`config.mk`:
```
export PLATFORM = ihp-sg13g2
export DESIGN_NAME = mem_cycle_ctl
export DESIGN_NICKNAME = d
export VERILOG_FILES = /design/src/rtl/mem_cycle_ctl.sv
export SDC_FILE = /design/constraint.sdc
export NUM_CORES = 1
export LEC_CHECK = 0
export BUFFER_PORTS_ARGS = -buffer_cell sg13g2_buf_2
export CORE_MARGIN = 20
export CORE_UTILIZATION = 30
export CTS_CLUSTER_DIAMETER = 60
export DETAILED_ROUTE_END_ITERATION = 16
export PLACE_DENSITY_LB_ADDON = 0.25
export SETUP_SLACK_MARGIN = 0.3
export SYNTH_ARGS = -nofsm -noshare
export SYNTH_HDL_FRONTEND = slang
export SYNTH_SLANG_ARGS = --single-unit
```
`constraint.sdc`:
```
create_clock -name SYSCLK -period 2.11 [get_ports SYSCLK]
set_clock_uncertainty 0.15 [all_clocks]
set_input_delay 0.1055 -clock SYSCLK [delete_from_list [all_inputs] [get_ports SYSCLK]]
set_output_delay 0.1055 -clock SYSCLK [all_outputs]
set_load 0.01 [all_outputs]
```
`src/rtl/mem_cycle_ctl.sv`:
```
// mem_cycle_ctl: single-request memory-cycle sequencer for the PDP-8 datapath.
// One read or write runs at a time: ADDR, then WAIT_STATES wait cycles, then
// XFER (RAM strobe), then DONE. It drives the RAM address, data and write
// enable, and the hold/latch strobes of the downstream MD MultiLatch.
module mem_cycle_ctl #(
  parameter int unsigned WAIT_STATES = 1  // cycles spent in WAIT, 0..7
) (
  input  logic        SYSCLK,
  input  logic        RESET,
  input  logic        start,
  input  logic        write,
  input  logic [11:0] addr,
  input  logic [11:0] wdata,
  input  logic [11:0] mem_rdata,
  output logic [11:0] mem_addr,
  output logic [11:0] mem_wdata,
  output logic        mem_we,
  output logic        md_hold,
  output logic        md_latch,
  output logic [11:0] rdata,
  output logic        busy,
  output logic        done
);

  typedef enum logic [2:0] {
    S_IDLE = 3'd0,
    S_ADDR = 3'd1,
    S_WAIT = 3'd2,
    S_XFER = 3'd3,
    S_DONE = 3'd4
  } state_e;

  localparam logic [2:0] WaitInit = 3'(WAIT_STATES);

  state_e      state_q, state_d;
  logic [2:0]  cnt_q, cnt_d;
  logic        wr_q, wr_d;
  logic [11:0] addr_q, addr_d;
  logic [11:0] wdata_q, wdata_d;
  logic [11:0] rdata_q, rdata_d;

  // State register and request/result registers, cleared asynchronously.
  always_ff @(posedge SYSCLK or posedge RESET) begin
    // NOTE: non-blocking assignments here so every register samples the
    // pre-edge values; blocking ones would make the result order-dependent.
    if (RESET) begin
      state_q <= S_IDLE;
      cnt_q   <= '0;
      wr_q    <= 1'b0;
      addr_q  <= '0;
      wdata_q <= '0;
      rdata_q <= '0;
    end else begin
      state_q <= state_d;
      cnt_q   <= cnt_d;
      wr_q    <= wr_d;
      addr_q  <= addr_d;
      wdata_q <= wdata_d;
      rdata_q <= rdata_d;
    end
  end

  // Next-state logic: sequence one request through ADDR/WAIT/XFER/DONE.
  always_comb begin
    // NOTE: every variable gets a hold value first so no path leaves one
    // unassigned, which would otherwise infer a latch.
    state_d = state_q;
    cnt_d   = cnt_q;
    wr_d    = wr_q;
    addr_d  = addr_q;
    wdata_d = wdata_q;
    rdata_d = rdata_q;
    unique case (state_q)
      S_IDLE: begin
        if (start) begin
          addr_d  = addr;
          wdata_d = wdata;
          wr_d    = write;
          state_d = S_ADDR;
        end
      end
      S_ADDR: begin
        cnt_d   = WaitInit;
        state_d = (WaitInit == 3'd0) ? S_XFER : S_WAIT;
      end
      S_WAIT: begin
        // The count loaded in ADDR is consumed one per cycle; leaving on 1
        // makes WAIT last exactly WAIT_STATES cycles.
        cnt_d = cnt_q - 3'd1;
        if (cnt_q <= 3'd1) state_d = S_XFER;
      end
      S_XFER: begin
        if (!wr_q) rdata_d = mem_rdata;
        state_d = S_DONE;
      end
      S_DONE: state_d = S_IDLE;
      default: state_d = S_IDLE;  // unused encodings recover to IDLE
    endcase
  end

  // Strobes decoded from registered state only, so they cannot glitch on
  // input changes and drop immediately when reset clears the state.
  assign busy      = (state_q != S_IDLE);
  assign done      = (state_q == S_DONE);
  assign mem_we    = (state_q == S_XFER) && wr_q;
  assign md_hold   = !((state_q == S_XFER) && !wr_q);
  assign md_latch  = (state_q == S_DONE) && !wr_q;
  assign mem_addr  = addr_q;
  assign mem_wdata = wdata_q;
  assign rdata     = rdata_q;

endmodule
```
`ihp-sg13g2_excerpts/config.mk`:
```
# Some lines of ihp-sg13g2/config.mk
# The design's config.mk overrides what is set with ?=.
export DONT_USE_CELLS += \
sg13g2_lgcp_1 \
sg13g2_sighold \
sg13g2_slgcp_1 \
sg13g2_dfrbp_2
export MIN_ROUTING_LAYER    ?= Metal2
export MAX_ROUTING_LAYER    ?= Metal5
```
`ihp-sg13g2_excerpts/tech.lef`:
```
# Some lines of ihp-sg13g2/lef/sg13g2_tech.lef
LAYER Metal1
  TYPE ROUTING ;
  DIRECTION HORIZONTAL ;
  PITCH 0.42 ;
  WIDTH 0.16 ;
END Metal1
LAYER Metal2
  TYPE ROUTING ;
  DIRECTION VERTICAL ;
  PITCH 0.48 ;
  WIDTH 0.20 ;
END Metal2
LAYER Metal3
  TYPE ROUTING ;
  DIRECTION HORIZONTAL ;
  PITCH 0.42 ;
  WIDTH 0.20 ;
END Metal3
LAYER Metal4
  TYPE ROUTING ;
  DIRECTION VERTICAL ;
  PITCH 0.48 ;
  WIDTH 0.20 ;
END Metal4
LAYER Metal5
  TYPE ROUTING ;
  DIRECTION HORIZONTAL ;
  PITCH 0.42 ;
  WIDTH 0.20 ;
END Metal5
# Some lines of ihp-sg13g2/lef/sg13g2_stdcell.lef
SITE CoreSite
  CLASS CORE ;
  SIZE 0.48 BY 3.78 ;
END CoreSite
```
`ihp-sg13g2_excerpts/setRC.tcl`:
```
# Some lines of ihp-sg13g2/setRC.tcl
# kohm/um and pF/um, for estimates until the routed wires are extracted.
set_layer_rc -layer Metal2 -resistance 2.53519E-03 -capacitance 1.69121E-04
set_layer_rc -layer Metal3 -resistance 1.54329E-03 -capacitance 1.82832E-04
set_layer_rc -layer Metal4 -resistance 6.31424E-04 -capacitance 1.66454E-04
set_layer_rc -layer Metal5 -resistance 6.84051E-04 -capacitance 8.57431E-05
set_wire_rc -signal -resistance 2.07259E-03 -capacitance 1.73072E-04
set_wire_rc -clock -resistance 2.48603E-03 -capacitance 1.44812E-04
```
`ihp-sg13g2_excerpts/cells.lib`:
```
/* Excerpt of the cell library that the flow read, with its values unchanged. It holds, for a
   selection of cell families, the type with the most instances after synthesis of run 1. Some cells
   of the worst setup path after synthesis of run 1 are included. Delay tables are given for some
   arcs of that path, cut to the rows and columns near its slews and loads. Of an arc's conditions,
   only those that set its delay on the path are kept. The other tables are samples, cut to their
   first index points. Other cells, attributes and tables are omitted. */
/* ihp-sg13g2/lib/sg13g2_stdcell_typ_1p20V_25C.lib */
library (sg13g2_stdcell_typ_1p20V_25C) {
  delay_model : table_lookup;
  capacitive_load_unit (1,pf);
  leakage_power_unit : "1pW";
  time_unit : "1ns";
  voltage_unit : "1V";
  nom_temperature : 25;
  nom_voltage : 1.2;
  operating_conditions (sg13g2_stdcell_typ_1p20V_25C) {
    process : 1;
    temperature : 25;
    voltage : 1.2;
  }
  power_lut_template (POWER_7x7ds1) {
    variable_1 : input_transition_time;
    variable_2 : total_output_net_capacitance;
  }
  lu_table_template (TIMING_DELAY_7x7ds1) {
    variable_1 : input_net_transition;
    variable_2 : total_output_net_capacitance;
  }
  power_lut_template (passive_POWER_7x1ds1) {
    variable_1 : input_transition_time;
  }
  cell (sg13g2_buf_8) {
    area : 23.5872;
    pin (X) {
      direction : "output";
      function : "A";
      timing () {
        related_pin : "A";
        timing_sense : positive_unate;
        timing_type : combinational;
        cell_rise (TIMING_DELAY_7x7ds1) {
          index_1 ("0.0186, 0.0966, 0.174, 0.3294, 0.6408");
          index_2 ("0.001, 0.1872, 0.312");
          values ( \
            "0.0558704, 0.128711, 0.172578", \
            "0.0936785, 0.167695, 0.211413", \
            "0.118276, 0.194256, 0.23788", \
            "0.153844, 0.234287, 0.277558", \
            "0.202884, 0.292883, 0.335451" \
          );
        }
      }
    }
    pin (A) {
      direction : "input";
      capacitance : 0.00856578;
    }
  }
  cell (sg13g2_dfrbpq_1) {
    area : 48.9888;
    cell_leakage_power : 510.516;
    pin (Q) {
      direction : "output";
      function : "IQ";
      timing () {
        related_pin : "CLK";
        timing_sense : non_unate;
        timing_type : rising_edge;
        cell_rise (TIMING_DELAY_7x7ds1) {
          index_1 ("0.0186, 0.0966");
          index_2 ("0.001, 0.0234");
          values ( \
            "0.156312, 0.221556", \
            "0.193883, 0.259702" \
          );
        }
      }
    }
    pin (CLK) {
      direction : "input";
      capacitance : 0.00276968;
      internal_power () {
        rise_power (passive_POWER_7x1ds1) {
          index_1 ("0.0186, 0.0966");
          values ( \
            "0.0110468, 0.0106605" \
          );
        }
      }
    }
    pin (D) {
      direction : "input";
      capacitance : 0.00141962;
    }
    pin (RESET_B) {
      direction : "input";
      capacitance : 0.00508666;
    }
    ff (IQ,IQN) {
      clear : "RESET_B'";
      clocked_on : "CLK";
      next_state : "D";
    }
  }
  cell (sg13g2_inv_1) {
    area : 5.4432;
    cell_leakage_power : 63.0032;
    pin (Y) {
      direction : "output";
      function : "!(A)";
    }
    pin (A) {
      direction : "input";
      capacitance : 0.00286745;
    }
  }
  cell (sg13g2_mux2_1) {
    area : 18.144;
    cell_leakage_power : 246.339;
    pin (X) {
      direction : "output";
      function : "(!S*A0)+(S*A1)";
      timing () {
        related_pin : "S";
        timing_sense : negative_unate;
        timing_type : combinational;
        when : "(A0 * !A1)";
        cell_fall (TIMING_DELAY_7x7ds1) {
          index_1 ("0.0186, 0.0966, 0.174");
          index_2 ("0.001, 0.0234, 0.039");
          values ( \
            "0.138607, 0.204684, 0.240811", \
            "0.171992, 0.237997, 0.274246", \
            "0.193266, 0.259153, 0.295551" \
          );
        }
      }
      internal_power () {
        related_pin : "S";
        rise_power (POWER_7x7ds1) {
          index_1 ("0.0186, 0.0966");
          index_2 ("0.001, 0.0234, 0.039");
          values ( \
            "0.00907677, 0.00945737, 0.00948487", \
            "0.00898543, 0.00934673, 0.00940513" \
          );
        }
      }
    }
    pin (A0) {
      direction : "input";
      capacitance : 0.00278055;
    }
    pin (A1) {
      direction : "input";
      capacitance : 0.00288461;
    }
    pin (S) {
      direction : "input";
      capacitance : 0.00505031;
    }
  }
  cell (sg13g2_nand2_2) {
    area : 10.8864;
    pin (Y) {
      direction : "output";
      function : "!(A*B)";
      timing () {
        related_pin : "A";
        timing_sense : negative_unate;
        timing_type : combinational;
        cell_fall (TIMING_DELAY_7x7ds1) {
          index_1 ("0.0186, 0.0966");
          index_2 ("0.001, 0.0468");
          values ( \
            "0.027759, 0.128487", \
            "0.0486642, 0.169885" \
          );
        }
      }
    }
    pin (A) {
      direction : "input";
      capacitance : 0.00559162;
    }
    pin (B) {
      direction : "input";
      capacitance : 0.00571313;
    }
  }
  cell (sg13g2_nor3_2) {
    area : 16.3296;
    pin (Y) {
      direction : "output";
      function : "!(A+B+C)";
      timing () {
        related_pin : "C";
        timing_sense : negative_unate;
        timing_type : combinational;
        cell_rise (TIMING_DELAY_7x7ds1) {
          index_1 ("0.0186, 0.0966, 0.174");
          index_2 ("0.001, 0.0468, 0.078");
          values ( \
            "0.0462979, 0.253526, 0.390759", \
            "0.0695274, 0.282839, 0.420789", \
            "0.0837911, 0.313448, 0.451341" \
          );
        }
      }
    }
    pin (A) {
      direction : "input";
      capacitance : 0.00575969;
    }
    pin (B) {
      direction : "input";
      capacitance : 0.0057518;
    }
    pin (C) {
      direction : "input";
      capacitance : 0.00557185;
    }
  }
}
```
Word-level counts from Yosys, hierarchy flattened --
Index checks and enable logic that the tools add are counted.
Cells by class: shifts and indexed selects 0, eq/ne operators 6, multipliers 0, $lt $le $gt $ge 1, reductions and logical operators 11, add/subtract/negate cells 1, bitwise logic cells 1, div/mod/pow operators 0, multiplexer cells 4
Operator list (count):
- $pmux W3 S4 | 1
- $eq A3 B2 Y1 const B | 2
- $mux W3 | 2
- $pmux W3 S2 | 1
- $reduce_and A2 Y1 | 3
- $ne A2 B2 Y1 const B | 2
- $eq A3 B1 Y1 const B | 1
- $eq A3 B3 Y1 const B | 1
- $le A3 B1 Y1 const B | 1
- $logic_and A1 B1 Y1 | 3
- $logic_not A3 Y1 | 1
- $reduce_bool A3 Y1 | 1
- $sub A3 B1 Y3 const B | 1
- $logic_not A1 Y1 | 2
- $reduce_bool A2 Y1 | 1
- $not A1 Y1 | 1
Storage, ports and cells: memory bits (writable) 0, word-level logic and storage cells 30, latch bits 0, output and inout bits 41, memories 0, ROM bits 0, flip-flop bits (word level) 43, input port bits 40

Depth between registers and ports, before layout --
Gate-level depths: netlist of run 1.
depth in word-level cells 3, gate-level depth with buffers 6, gate-level depth less buffers 3

Least setup slack after synthesis of run 1 --
No wires, ideal clock.
path kind reg2reg, start register state_q[0], end register rdata_q[0] (netlist: rdata[0]), period minus slack after synthesis 1.031 ns, setup time 0.122 ns, setup slack 1.079 ns, cell stages (with the launch flop) 6, buffers on the path 2, data arrival time 0.759 ns, path through dfrbpq_1 buf_8 nand2_2 nor3_2 buf_8 mux2_1
Between the ends: longest elaborated chain between the ends 2
Ends and longest elaborated chain:
- start: declaration | RTL line 35 | state_e state_q, state_d;
- start signal: assignment | RTL line 54 | state_q <= state_d;
- $eq A3 B2 Y1 | RTL line 73 | unique case (state_q)
- $reduce_and A2 Y1 (no source line)
- end signal: assignment | RTL line 59 | rdata_q <= rdata_d;
- end: declaration | RTL line 40 | logic [11:0] rdata_q, rdata_d;
Every way passes these cells. A chain may end at the register's enable or synchronous reset.

Worst setup path after layout of run 1 --
start register state_q[0], end register wdata_q[3] (netlist: mem_wdata[3])
Between the ends: longest elaborated chain between the ends 2
Ends and longest elaborated chain:
- $logic_not A3 Y1 | RTL line 73
- $reduce_and A2 Y1 (no source line)
- end signal: assignment | RTL line 58 | wdata_q <= wdata_d;
- end: declaration | RTL line 39 | logic [11:0] wdata_q, wdata_d;
Every way passes these cells.

Cells and area after synthesis of run 1, for the excerpt's cell types --
Cells by type:
- dfrbpq_1 | count 43, total area 2106.5 um^2
- mux2_1 | count 37, total area 671.3 um^2
- inv_1 | count 5, total area 27.2 um^2
- buf_8 | count 4, total area 94.3 um^2
- nor3_2 | count 1, total area 16.3 um^2
- nand2_2 | count 1, total area 10.9 um^2
- other types (16) | count 33, total area 319.3 um^2
- all cells | count 124, total area 3246.0 um^2

Cell delays on the worst setup path before layout of run 1 --
No wires, ideal clock.
Launch: path kind reg2reg, launch clock arrival 0.0000 ns
Arc by arc:
- dfrbpq_1 | timing arc CLK -> Q, edges rise -> rise, input slew 0.0000 ns, fanout 1, output load 0.0087 pF, cell delay 0.1698 ns, output arrival 0.1698 ns
- buf_8 | timing arc A -> X, edges rise -> rise, input slew 0.0467 ns, fanout 9, output load 0.0334 pF, cell delay 0.0822 ns, output arrival 0.2520 ns
- nand2_2 | timing arc A -> Y, edges rise -> fall, input slew 0.0312 ns, fanout 3, output load 0.0112 pF, cell delay 0.0544 ns, output arrival 0.3064 ns
- nor3_2 | timing arc C -> Y, edges fall -> rise, input slew 0.0496 ns, fanout 4, output load 0.0240 pF, cell delay 0.1608 ns, output arrival 0.4672 ns
- buf_8 | timing arc A -> X, edges rise -> rise, input slew 0.1857 ns, fanout 10, output load 0.0488 pF, cell delay 0.1405 ns, output arrival 0.6078 ns
- mux2_1 | timing arc S -> X, edges rise -> fall, input slew 0.0444 ns, fanout 1, output load 0.0014 pF, cell delay 0.1509 ns, output arrival 0.7587 ns
At the end point: data arrival time 0.7587 ns, required time 1.8382 ns, setup slack 1.0795 ns

==> run metrics, run 1 <==
status=completed; Post-DP HPWL=between 5000 and 6000 um; largest net degree at the start of global routing=9; CTS max path bufs=2; Power Density=between 600 and 700 mW/mm^2; Yosys reg bits=43; n_taps=0; GRT Metal3 Usage=0.08916; CP top delay family=buffers and inverters; commonest cells after routing, fill and taps aside=80 x buf_2, 43 x dfrbpq_1, 38 x dlygate4sd3_1; Metal2 GRT Util=0.1054; CP most frequent cell=buf_1; CTS sink cnt=between 40 and 50; Min Hold Slack=26.33 ps; WP data arrival=1370 ps; P_leak=380.3 nW; Clock Tree Root=buf_4; Post-DRT Antenna Nets=0; CP Cell Sequence=buf_1 > nor2_2 > nand3_1 > buf_1 > mux2_1; number of H-tree levels=3; CTS tree=built; max_slew headroom=0.8557; initial drt markers=67; largest area contributor in the netlist=dfrbpq_1; Sw Share=0.2325; sequential power share=0.583; Worst path max stage delay=~280 ps; clock latency on the worst-skew pair=230 ps; Peak VDD IR=between 5000 and 6000 uV; n_diodes=0; commonest non-fill, non-tap cell in the layout=buf_2; Startpoint Class=register; critical path buffer and inverter count=2; total CTS buffers=9; Pint=2.373 mW; Finished Cell Area=0.004714 mm^2; FP Rows=26; Metal4 Use GR=0; sequential-to-total area share from yosys stat=0.6490; drt drc=0; slowest CP cell=nand3_1; Power Total=about 3.1 mW; P&R area growth vs syn=45.22%; gr ovfl total=0; post-synth top area share=0.6490; max-capacitance violation count=0; required time worst endpoint=around 2100 ps; Gate power share=0.306; Peak Freq=~0.71 GHz; r2r worst-path depth=5; Total Neg Setup Slack=0 ps; initial antenna violation count=0; via count=about 1,400; share of cells above drive strength 1=0.3511; Final Critical Period=about 1400 ps; Final period util=0.6667; final setup vio count=0; grt peak-use layer=Metal2; Final Max Slew Viols=0; GRT Total Usage=0.04830; Crit Path Max Fanout=8; final net count=299; critical path capture point type=register; RePlAce Congestion=between 0.6 and 0.7; reg2reg end=mem_wdata[3]; worst slew pin tran=approximately 360 ps; net switching power=about 0.72 mW; port buffer count=80; unrepaired setup endpoints after global routing=no; final core occ=0.4626; largest cells by area after synthesis=dfrbpq_1 65%, mux2_1 21%, buf_8 2.9%; max-fanout violation count=0; worst r2r src=state_q[0]; Die H=approximately 140 um; YS warnings=1; instance count of the mapped netlist=roughly 120; post-synthesis net count=around 160; cell area after synthesis=around 0.0032 mm^2; Ports=just over 80; vias in the first global route=1,531; CTS clk-pin slew, worst paths=40 ps; Avg Cell Area, Syn=26.18 um^2; Routed WL=between 7000 and 8000 um; area of the die=0.02074 mm^2; final hold violation count=0; drt via density=between 5 and 6; WL per Instance=27.32 um; first-pass GRT wire length=10,750 um; Initial DRT Pass Iterations=3; clock network power share=0.111; core area=roughly 0.01 mm^2; starting density of the core=0.3186; worst reg-to-reg setup slack=around 700 ps; Fillers=580; Placed Instance Area=about 0.0039 mm^2; Synth cell types=22; crit path kind=register to register; worst min path class=input port to async pin; Die Wd=about 140 um
synth_stat cells:
cell and n:
a21o_1 1, nand2_1 1, nor3_1 1, nand3_1 2, nor2_2 1, o21ai_1 4, nand2b_1 2, nor3_2 1
a21oi_1 4, and2_1 4, nor2_1 4, mux2_1 37, buf_8 4, buf_4 2, nand3b_1 2, buf_1 1
nor2b_1 2, nand2_2 1, dfrbpq_1 43, xnor2_1 1, inv_1 5, nor4_1 1
layer usage:
layer / vias up / wire length, um
Metal3: 4 / 3719
Metal4: 0 / 6
Metal5: - / 0
Metal2: 620 / 3433
Metal1: 733 / -
worst max path at each step:
stage | start | endpoint | slack (ps) | cells after the start
2_1_floorplan | RESET | cnt_q[0] | 900 | 1
3_3_place_gp | state_q[0] | mem_addr[1] | 730 | 5
3_5_place_dp | state_q[0] | mem_addr[2] | 700 | 5
4_1_cts | state_q[0] | mem_addr[9] | 690 | 5
5_1_grt | state_q[0] | mem_addr[9] | 570 | 5
6_report | state_q[0] | mem_wdata[3] | 700 | 5
cells by family after synthesis:
logic type	synth area share
compound gates	0.02627
simple gates	0.06484
xor+xnor	0.004472
buf+inv	0.04863
flops	0.6490
mux	0.2068
area by class of cell:
class / instances / area [um^2] / area share
repair buffers: 131 / 1441 / 0.3056
flip-flops and latches: 43 / 2107 / 0.4469
multi-input cells: 69 / 981.6 / 0.2082
clock inverters: 5 / 27.22 / 0.005774
clock buffers: 9 / 130.6 / 0.02771
inverters: 5 / 27.22 / 0.005774
power groups by stage:
stage / sequential, mW / combinational, mW / clock (mW)
floorplan: 1.85 / 0.512 / 0
global placement: 1.82 / 0.908 / 0
detailed placement: 1.81 / 0.917 / 0
CTS: 1.81 / 0.956 / 0.357
global route: 1.84 / 1.03 / 0.387
finish: 1.80 / 0.946 / 0.344
registers in the layout (all words and copies together), names as in the netlist:
signal / flops
mem_wdata: 12
rdata: 12
cnt_q: 3
state_q: 3
mem_addr: 12
wr_q: 1
per-stage QoR:
step / setup slack [ps] / cells
2_1_floorplan: 896.7 / 124
3_3_place_gp: 731.2 / 210
3_5_place_dp: 703.3 / 210
4_1_cts: 685.4 / 262
5_1_grt: 574.1 / 262
6_report: 703.2 / 262
repair_timing:
item / in CTS / in global routing
endpoints found under the hold margin: 38 / 0
setup buffers: 0 / 0
resized for setup: 0 / 0
hold buffers: 38 / 0
Note: power is estimated with default switching activity, not from simulation.
==> inputs of run 2 (changes only) <==
--- a/config.mk
+++ b/config.mk
@@ -5,6 +5,7 @@
 export SDC_FILE = /design/constraint.sdc
 export NUM_CORES = 1
 export LEC_CHECK = 0
+export ABC_AREA = 1
 export BUFFER_PORTS_ARGS = -buffer_cell sg13g2_buf_2
 export CORE_MARGIN = 20
 export CORE_UTILIZATION = 30
==> constraint.sdc (replaced) <==
create_clock -name SYSCLK -period 1.38 [get_ports SYSCLK]
set_clock_uncertainty 0.15 [all_clocks]
set_input_delay 0.069 -clock SYSCLK [delete_from_list [all_inputs] [get_ports SYSCLK]]
set_output_delay 0.069 -clock SYSCLK [all_outputs]
set_load 0.01 [all_outputs]
==> run 2 against run 1 <==
- clock power grew 55%
- critical path depth is the same
- count of clock-buffer cells in the layout is the same
- sequential power grew 51%
- combinational power grew 99%
- synthesized area grew 8.5%
- highest routed layer unchanged
==> run metrics, run 2 <==
largest net degree at the start of global routing=9 (unchanged); GRT Total Usage=0.05440 (was 0.04830); initial drt markers=58 (was 67); sequential-to-total area share from yosys stat=0.5981 (was 0.6490); Total Neg Setup Slack=0 ps (unchanged); total CTS buffers=9 (unchanged); WP data arrival=860 ps (was 1370 ps); largest area contributor in the netlist=dfrbpq_1 (unchanged); drt drc=0 (unchanged); Ports=81 (unchanged); Final Max Slew Viols=0 (unchanged); commonest non-fill, non-tap cell in the layout=buf_2 (unchanged); post-synth top area share=0.5981 (was 0.6490); sequential power share=0.529 (was 0.583); required time worst endpoint=1160 ps (was 2080 ps); n_diodes=0 (unchanged); max_slew headroom=0.9124 (was 0.8557); area of the die=0.02201 mm^2 (was 0.02074 mm^2); clock network power share=0.104 (was 0.111); Routed WL=8641 um (was 7159 um); CTS tree=built (unchanged); initial antenna violation count=0 (unchanged); Avg Cell Area, Syn=16.93 um^2 (was 26.18 um^2); YS warnings=1 (unchanged); clock latency on the worst-skew pair=230 ps (about the same); commonest cells after routing, fill and taps aside=89 x buf_2, 86 x nand2_1, 40 x dfrbpq_1 (was 80 x buf_2, 43 x dfrbpq_1, 38 x dlygate4sd3_1); n_taps=0 (unchanged); Post-DRT Antenna Nets=0 (unchanged); post-synthesis net count=248 (was 164); first-pass GRT wire length=13,120 um (was 10,750 um); Worst path max stage delay=210 ps (was 280 ps); FP Rows=27 (was 26); share of cells above drive strength 1=0.3100 (was 0.3511); Synth cell types=18 (was 22); port buffer count=80 (unchanged); final hold violation count=0 (unchanged); Yosys reg bits=43 (unchanged); Post-synth top cells=88 x nand2_1, 43 x dfrbpq_1, 25 x nand4_1 (was 43 x dfrbpq_1, 37 x mux2_1, 5 x inv_1); WL per Instance=23.29 um (was 27.32 um); CP Cell Sequence=nor2_2 > buf_8 > buf_16 > nand2_2 > buf_8 (was buf_1 > nor2_2 > nand3_1 > buf_1 > mux2_1); RePlAce Congestion=0.5541 (was 0.6002); largest cells by area after synthesis=dfrbpq_1 60%, nand2_1 18%, nand4_1 7.7% (was dfrbpq_1 65%, mux2_1 21%, buf_8 2.9%); CTS max path bufs=2 (unchanged); final setup vio count=0 (unchanged); Clock Tree Root=buf_4 (unchanged); Gate power share=0.367 (was 0.306); via count=1,889 (was 1,357); critical path capture point type=output pin (was register); max-fanout violation count=0 (unchanged); Sw Share=0.2819 (was 0.2325); core area=0.01102 mm^2 (was 0.01019 mm^2); Power Density=964.1 mW/mm^2 (was 655.9 mW/mm^2); Startpoint Class=register (unchanged); P_leak=393.1 nW (was 380.3 nW); gr ovfl total=0 (unchanged); CP most frequent cell=buf_8 (was buf_1); CTS clk-pin slew, worst paths=50 ps (was 40 ps); CTS sink cnt=43 (unchanged); Peak Freq=a little over 0.9 GHz; Final Critical Period=1083 ps; Peak VDD IR=8109 uV (was 5181 uV); slowest CP cell=dfrbpq_2 (was nand3_1); top_reg_cell synth=dfrbpq_1 (unchanged); Initial DRT Pass Iterations=4 (was 3); status=completed (unchanged); most frequent cell after synthesis=nand2_1 (was dfrbpq_1); number of H-tree levels=3 (unchanged); worst min path class=input port to async pin (unchanged); crit path kind=register to output pin (was register to register); final core occ=0.4826 (was 0.4626); Die Wd=148.3 um (was 144.0 um); Post-DP HPWL=6355 um (was 5231 um); Final period util=0.7847; max-capacitance violation count=0 (unchanged); drt via density=5.092 (was 5.179); net switching power=1.446 mW (was 0.7188 mW); Die H=148.3 um (was 144.0 um); Pint=3.682 mW (was 2.373 mW); Crit Path Max Fanout=6 (was 8); instance count of the mapped netlist=208 (was 124); worst slew pin tran=219.6 ps (was 361.7 ps); cell area after synthesis=0.003522 mm^2 (was 0.003246 mm^2); vias in the first global route=2,067 (was 1,531); P&R area growth vs syn=51.06% (was 45.22%); starting density of the core=0.3195 (was 0.3186); final net count=408 (was 299); unrepaired setup endpoints after global routing=yes (was no)
[run 2: timing repair]
item	in CTS	in global routing
setup endpoints to repair	37	35
resized for setup	13	13
hold endpoints to repair	42	2
setup buffers	8	7
pin swaps	3	3
hold buffers	38	1
[run 2: layer usage]
layer / global-route usage / routed length, um / vias up
Metal1: - / - / 1042
Metal2: 0.1280 / 4438 / 835
Metal3: 0.09347 / 4153 / 12
Metal4: 0 / 49 / 0
Metal5: 0 / 0 / -
[run 2: final timing paths]
| path | slack (ps) | cells after the start | start | end |
|---|---|---|---|---|
| max reg2reg | 350 | 6 | state_q[0] | wr_q |
| min reg2reg | 140 | 2 | rdata[4] | rdata[4] |
| min in group SYSCLK | 60 | 4 | start | mem_addr[11] |
| min | 40 | 3 | RESET | mem_wdata[2] |
| max | 300 | 5 | state_q[0] | busy |
| max in group asynchronous | 480 | 5 | RESET | rdata[2] |
[run 2: area by class of cell]
cell class,instances,area [um^2]
clock buffer,9,130.6
clock inverter,5,27.22
fill,660,5703
inverter,7,47.17
multi-input combinational,143,1203
sequential,43,2112
timing repair buffer,164,1800
[run 2: logic make-up after synthesis]
family                 count (synthesis)  synth area share
AND/OR/NAND/NOR                      141            0.3328
flip-flops                            43            0.5981
buffers and inverters                 22           0.06234
AO/OA/AOI/OAI                          1          0.002576
XOR/XNOR                               1          0.004122
[run 2: critical path: cells and delay by family (launching register included)]
kind / cells / cell delay [ps]
buf+inv: 3 / 260
flops: 1 / 210
simple gates: 2 / 170
[run 2: through the flow]
| stage | area, um^2 | hold WS (ps) | power (mW) | setup slack [ps] | instances |
|---|---|---|---|---|---|
| 2_1_floorplan | 3524 | 25.60 | 3.619 | 487.2 | 208 |
| 3_3_place_gp | 4291 | 93.43 | 4.240 | 250.0 | 303 |
| 3_5_place_dp | 4291 | 97.58 | 4.252 | 197.3 | 303 |
| 4_1_cts | 5186 | 1.975 | 5.003 | 244.1 | 363 |
| 5_1_grt | 5320 | 24.91 | 5.458 | 241.1 | 371 |
| 6_report | 5320 | 37.42 | 5.129 | 297.1 | 371 |
[run 2: power by group through the flow]
stage	clock network [mW]	logic, mW	registers (mW)
floorplan	0	0.828	2.79
global placement	0	1.51	2.73
detailed placement	0	1.53	2.73
CTS	0.554	1.73	2.71
global route	0.605	2.09	2.76
finish	0.532	1.88	2.71
==> inputs of run 3 (changes only) <==
==> constraint.sdc (replaced) <==
create_clock -name SYSCLK -period 1 [get_ports SYSCLK]
set_clock_uncertainty 0.15 [all_clocks]
set_input_delay 0.05 -clock SYSCLK [delete_from_list [all_inputs] [get_ports SYSCLK]]
set_output_delay 0.05 -clock SYSCLK [all_outputs]
set_load 0.01 [all_outputs]
==> run 3 against run 2 <==
- the flow now finishes with violations (negative hold slack, negative setup slack)
- first-iteration DRC count increased by 83%
- critical path depth unchanged
- combinational power rose by 130%
- final area grew 21%
- register-to-register slack worse by 380 ps
- final cell count grew 13%
- die area unchanged
==> run metrics, run 3 (synthesized netlist as in run 2, its figures left out) <==
status=finished, violations left (was completed); failing checks=negative hold slack, negative setup slack; CTS tree=built (unchanged); WP data arrival=850 ps (was 860 ps); final core occ=0.5837 (was 0.4826); initial antenna violation count=0 (unchanged); CTS max path bufs=2 (unchanged); n_diodes=0 (unchanged); Ports=81 (unchanged); placed cells=309 (was 303); worst min path class=input port to register (was input port to async pin); max_slew headroom=0.9031 (was 0.9124); Post-Layout Cell Count=420 (was 371); final setup vio count=28 (was 0); Final period util=1.045; Power Total=8.897 mW (was 5.129 mW); required time worst endpoint=800 ps (was 1160 ps); Final Max Slew Viols=0 (unchanged); Initial DRT Pass Iterations=4 (unchanged); CTS clk-pin slew, worst paths=50 ps (about the same); drt via density=5.081 (was 5.092); Min Hold Slack=-141.0 ps (was 37.42 ps); P&R area growth vs syn=82.69% (was 51.06%); total CTS buffers=9 (unchanged); Metal3 WL=3628 um (was 4153 um); vias in the first global route=2,222 (was 2,067); GRT Total Usage=0.06309 (was 0.05440); port buffer count=80 (unchanged); core area=0.01102 mm^2 (unchanged); max-capacitance violation count=0 (unchanged); number of H-tree levels=3 (unchanged); Fillers=595 (was 660); n_taps=0 (unchanged); CTS sink cnt=43 (unchanged); Final Critical Period=~1000 ps; area of the die=0.02201 mm^2 (unchanged); PnR worst setup slack=-45.43 ps (was 297.1 ps); Post-DRT Antenna Nets=0 (unchanged); largest net degree at the start of global routing=9 (unchanged); WL per Instance=24.20 um (was 23.29 um); Total Neg Setup Slack=-410.8 ps (was 0 ps); final net count=455 (was 408); # hold bufs at CTS=37 (was 38); Peak Freq=0.9565 GHz; first-pass GRT wire length=15,060 um (was 13,120 um); Startpoint Class=register (unchanged); Clock Tree Root=buf_4 (unchanged); Routed WL=10,170 um (was 8641 um); Die Wd=148.3 um (unchanged); commonest non-fill, non-tap cell in the layout=buf_2 (unchanged); final hold violation count=5 (was 0); clock latency on the worst-skew pair=230 ps (about the same); FP Rows=27 (unchanged); Die H=148.3 um (unchanged); crit path kind=register to output pin (unchanged); critical path capture point type=output pin (unchanged); gr ovfl total=0 (unchanged); Crit Path Max Fanout=3 (was 6); Power Density=1383 mW/mm^2 (was 964.1 mW/mm^2); commonest cells after routing, fill and taps aside=71 x buf_2, 64 x buf_1, 48 x nand2_2 (was 89 x buf_2, 86 x nand2_1, 40 x dfrbpq_1); P_leak=350.2 nW (was 393.1 nW); RePlAce Congestion=0.4880 (was 0.5541); unrepaired setup endpoints after global routing=yes (unchanged); Post-DP HPWL=6728 um (was 6355 um); Peak VDD IR=16,700 uV (was 8109 uV); initial drt markers=106 (was 58); starting density of the core=0.3195 (unchanged); Metal4 Wirelength=140 um (was 49 um); share of cells above drive strength 1=0.4762 (was 0.3100); via count=2,134 (was 1,889); max-fanout violation count=0 (unchanged); drt drc=0 (unchanged); Metal2 Wirelength=6396 um (was 4438 um); worst slew pin tran=243.0 ps (was 219.6 ps)
[run 3: cell types whose count changed in the layout (fill, tap and decap cells not counted), moves of 3 or more]
cell	delta
buf_8	+32
dfrbpq_2	+18
buf_1	+33
nand2_2	+44
nand2_1	-44
buf_2	-18
dfrbpq_1	-18
nor3_1	-3
buf_4	+3
nor3_2	+3
[run 3: cell type report]
| class | instances | area, um^2 | area share |
|---|---|---|---|
| Sequential cell | 43 | 2145 | 0.3333 |
| Inverter | 7 | 56.25 | 0.008742 |
| Multi-Input combinational cell | 143 | 1388 | 0.2157 |
| Timing Repair Buffer | 211 | 2673 | 0.4154 |
| Clock inverter | 5 | 27.22 | 0.004230 |
| Clock buffer | 11 | 145.2 | 0.02256 |
[run 3: final timing paths]
| path | depth (start not counted) | startpoint | end | slack (ps) |
|---|---|---|---|---|
| worst max-delay path | 5 | state_q[1] | md_hold | -50 |
| worst min-delay path | 3 | wdata[1] | mem_wdata[1] | -140 |
| worst max register to register | 7 | state_q[2] | mem_wdata[2] | -30 |
| worst min register to register | 2 | mem_addr[0] | mem_addr[0] | 140 |
| max in group asynchronous | 3 | RESET | mem_addr[5] | 390 |
| min in group asynchronous | 3 | RESET | rdata[0] | 20 |
[run 3: power breakdown]
| group | switching [mW] | internal, mW |
|---|---|---|
| Combinational | 1.76 | 2.50 |
| Sequential | 0.332 | 3.53 |
| Clock | 0.412 | 0.368 |
[run 3: metal layers]
| layer | part of all wire | GRT usage |
|---|---|---|
| Metal4 | 0.014 | 0 |
| Metal2 | 0.63 | 0.1838 |
| Metal3 | 0.36 | 0.08155 |
| Metal5 | 0 | 0 |
[run 3: worst max-delay path: stages, from the launching register on]
cell	delay, ps
dfrbpq_2	220
nand2_2	80
nor2_2	80
nand2_2	80
buf_8	90
buf_8	70
[run 3: timing repair]
action                                  4_1_cts  5_1_grt
setup buffers                                45       13
gates resized for setup                      64       43
endpoints found under the setup margin       84       84
endpoints found under the hold margin        38        5
pin swaps                                     3        8
cloned                                        0        0
[run 3: stage by stage]
step	worst slack [ps]	instance area, um^2
CTS	-20.37	6145
finish	-45.43	6434
floorplan	113.5	3672
global route	-93.12	6434
global placement	60.26	4503
detailed placement	47.77	4511
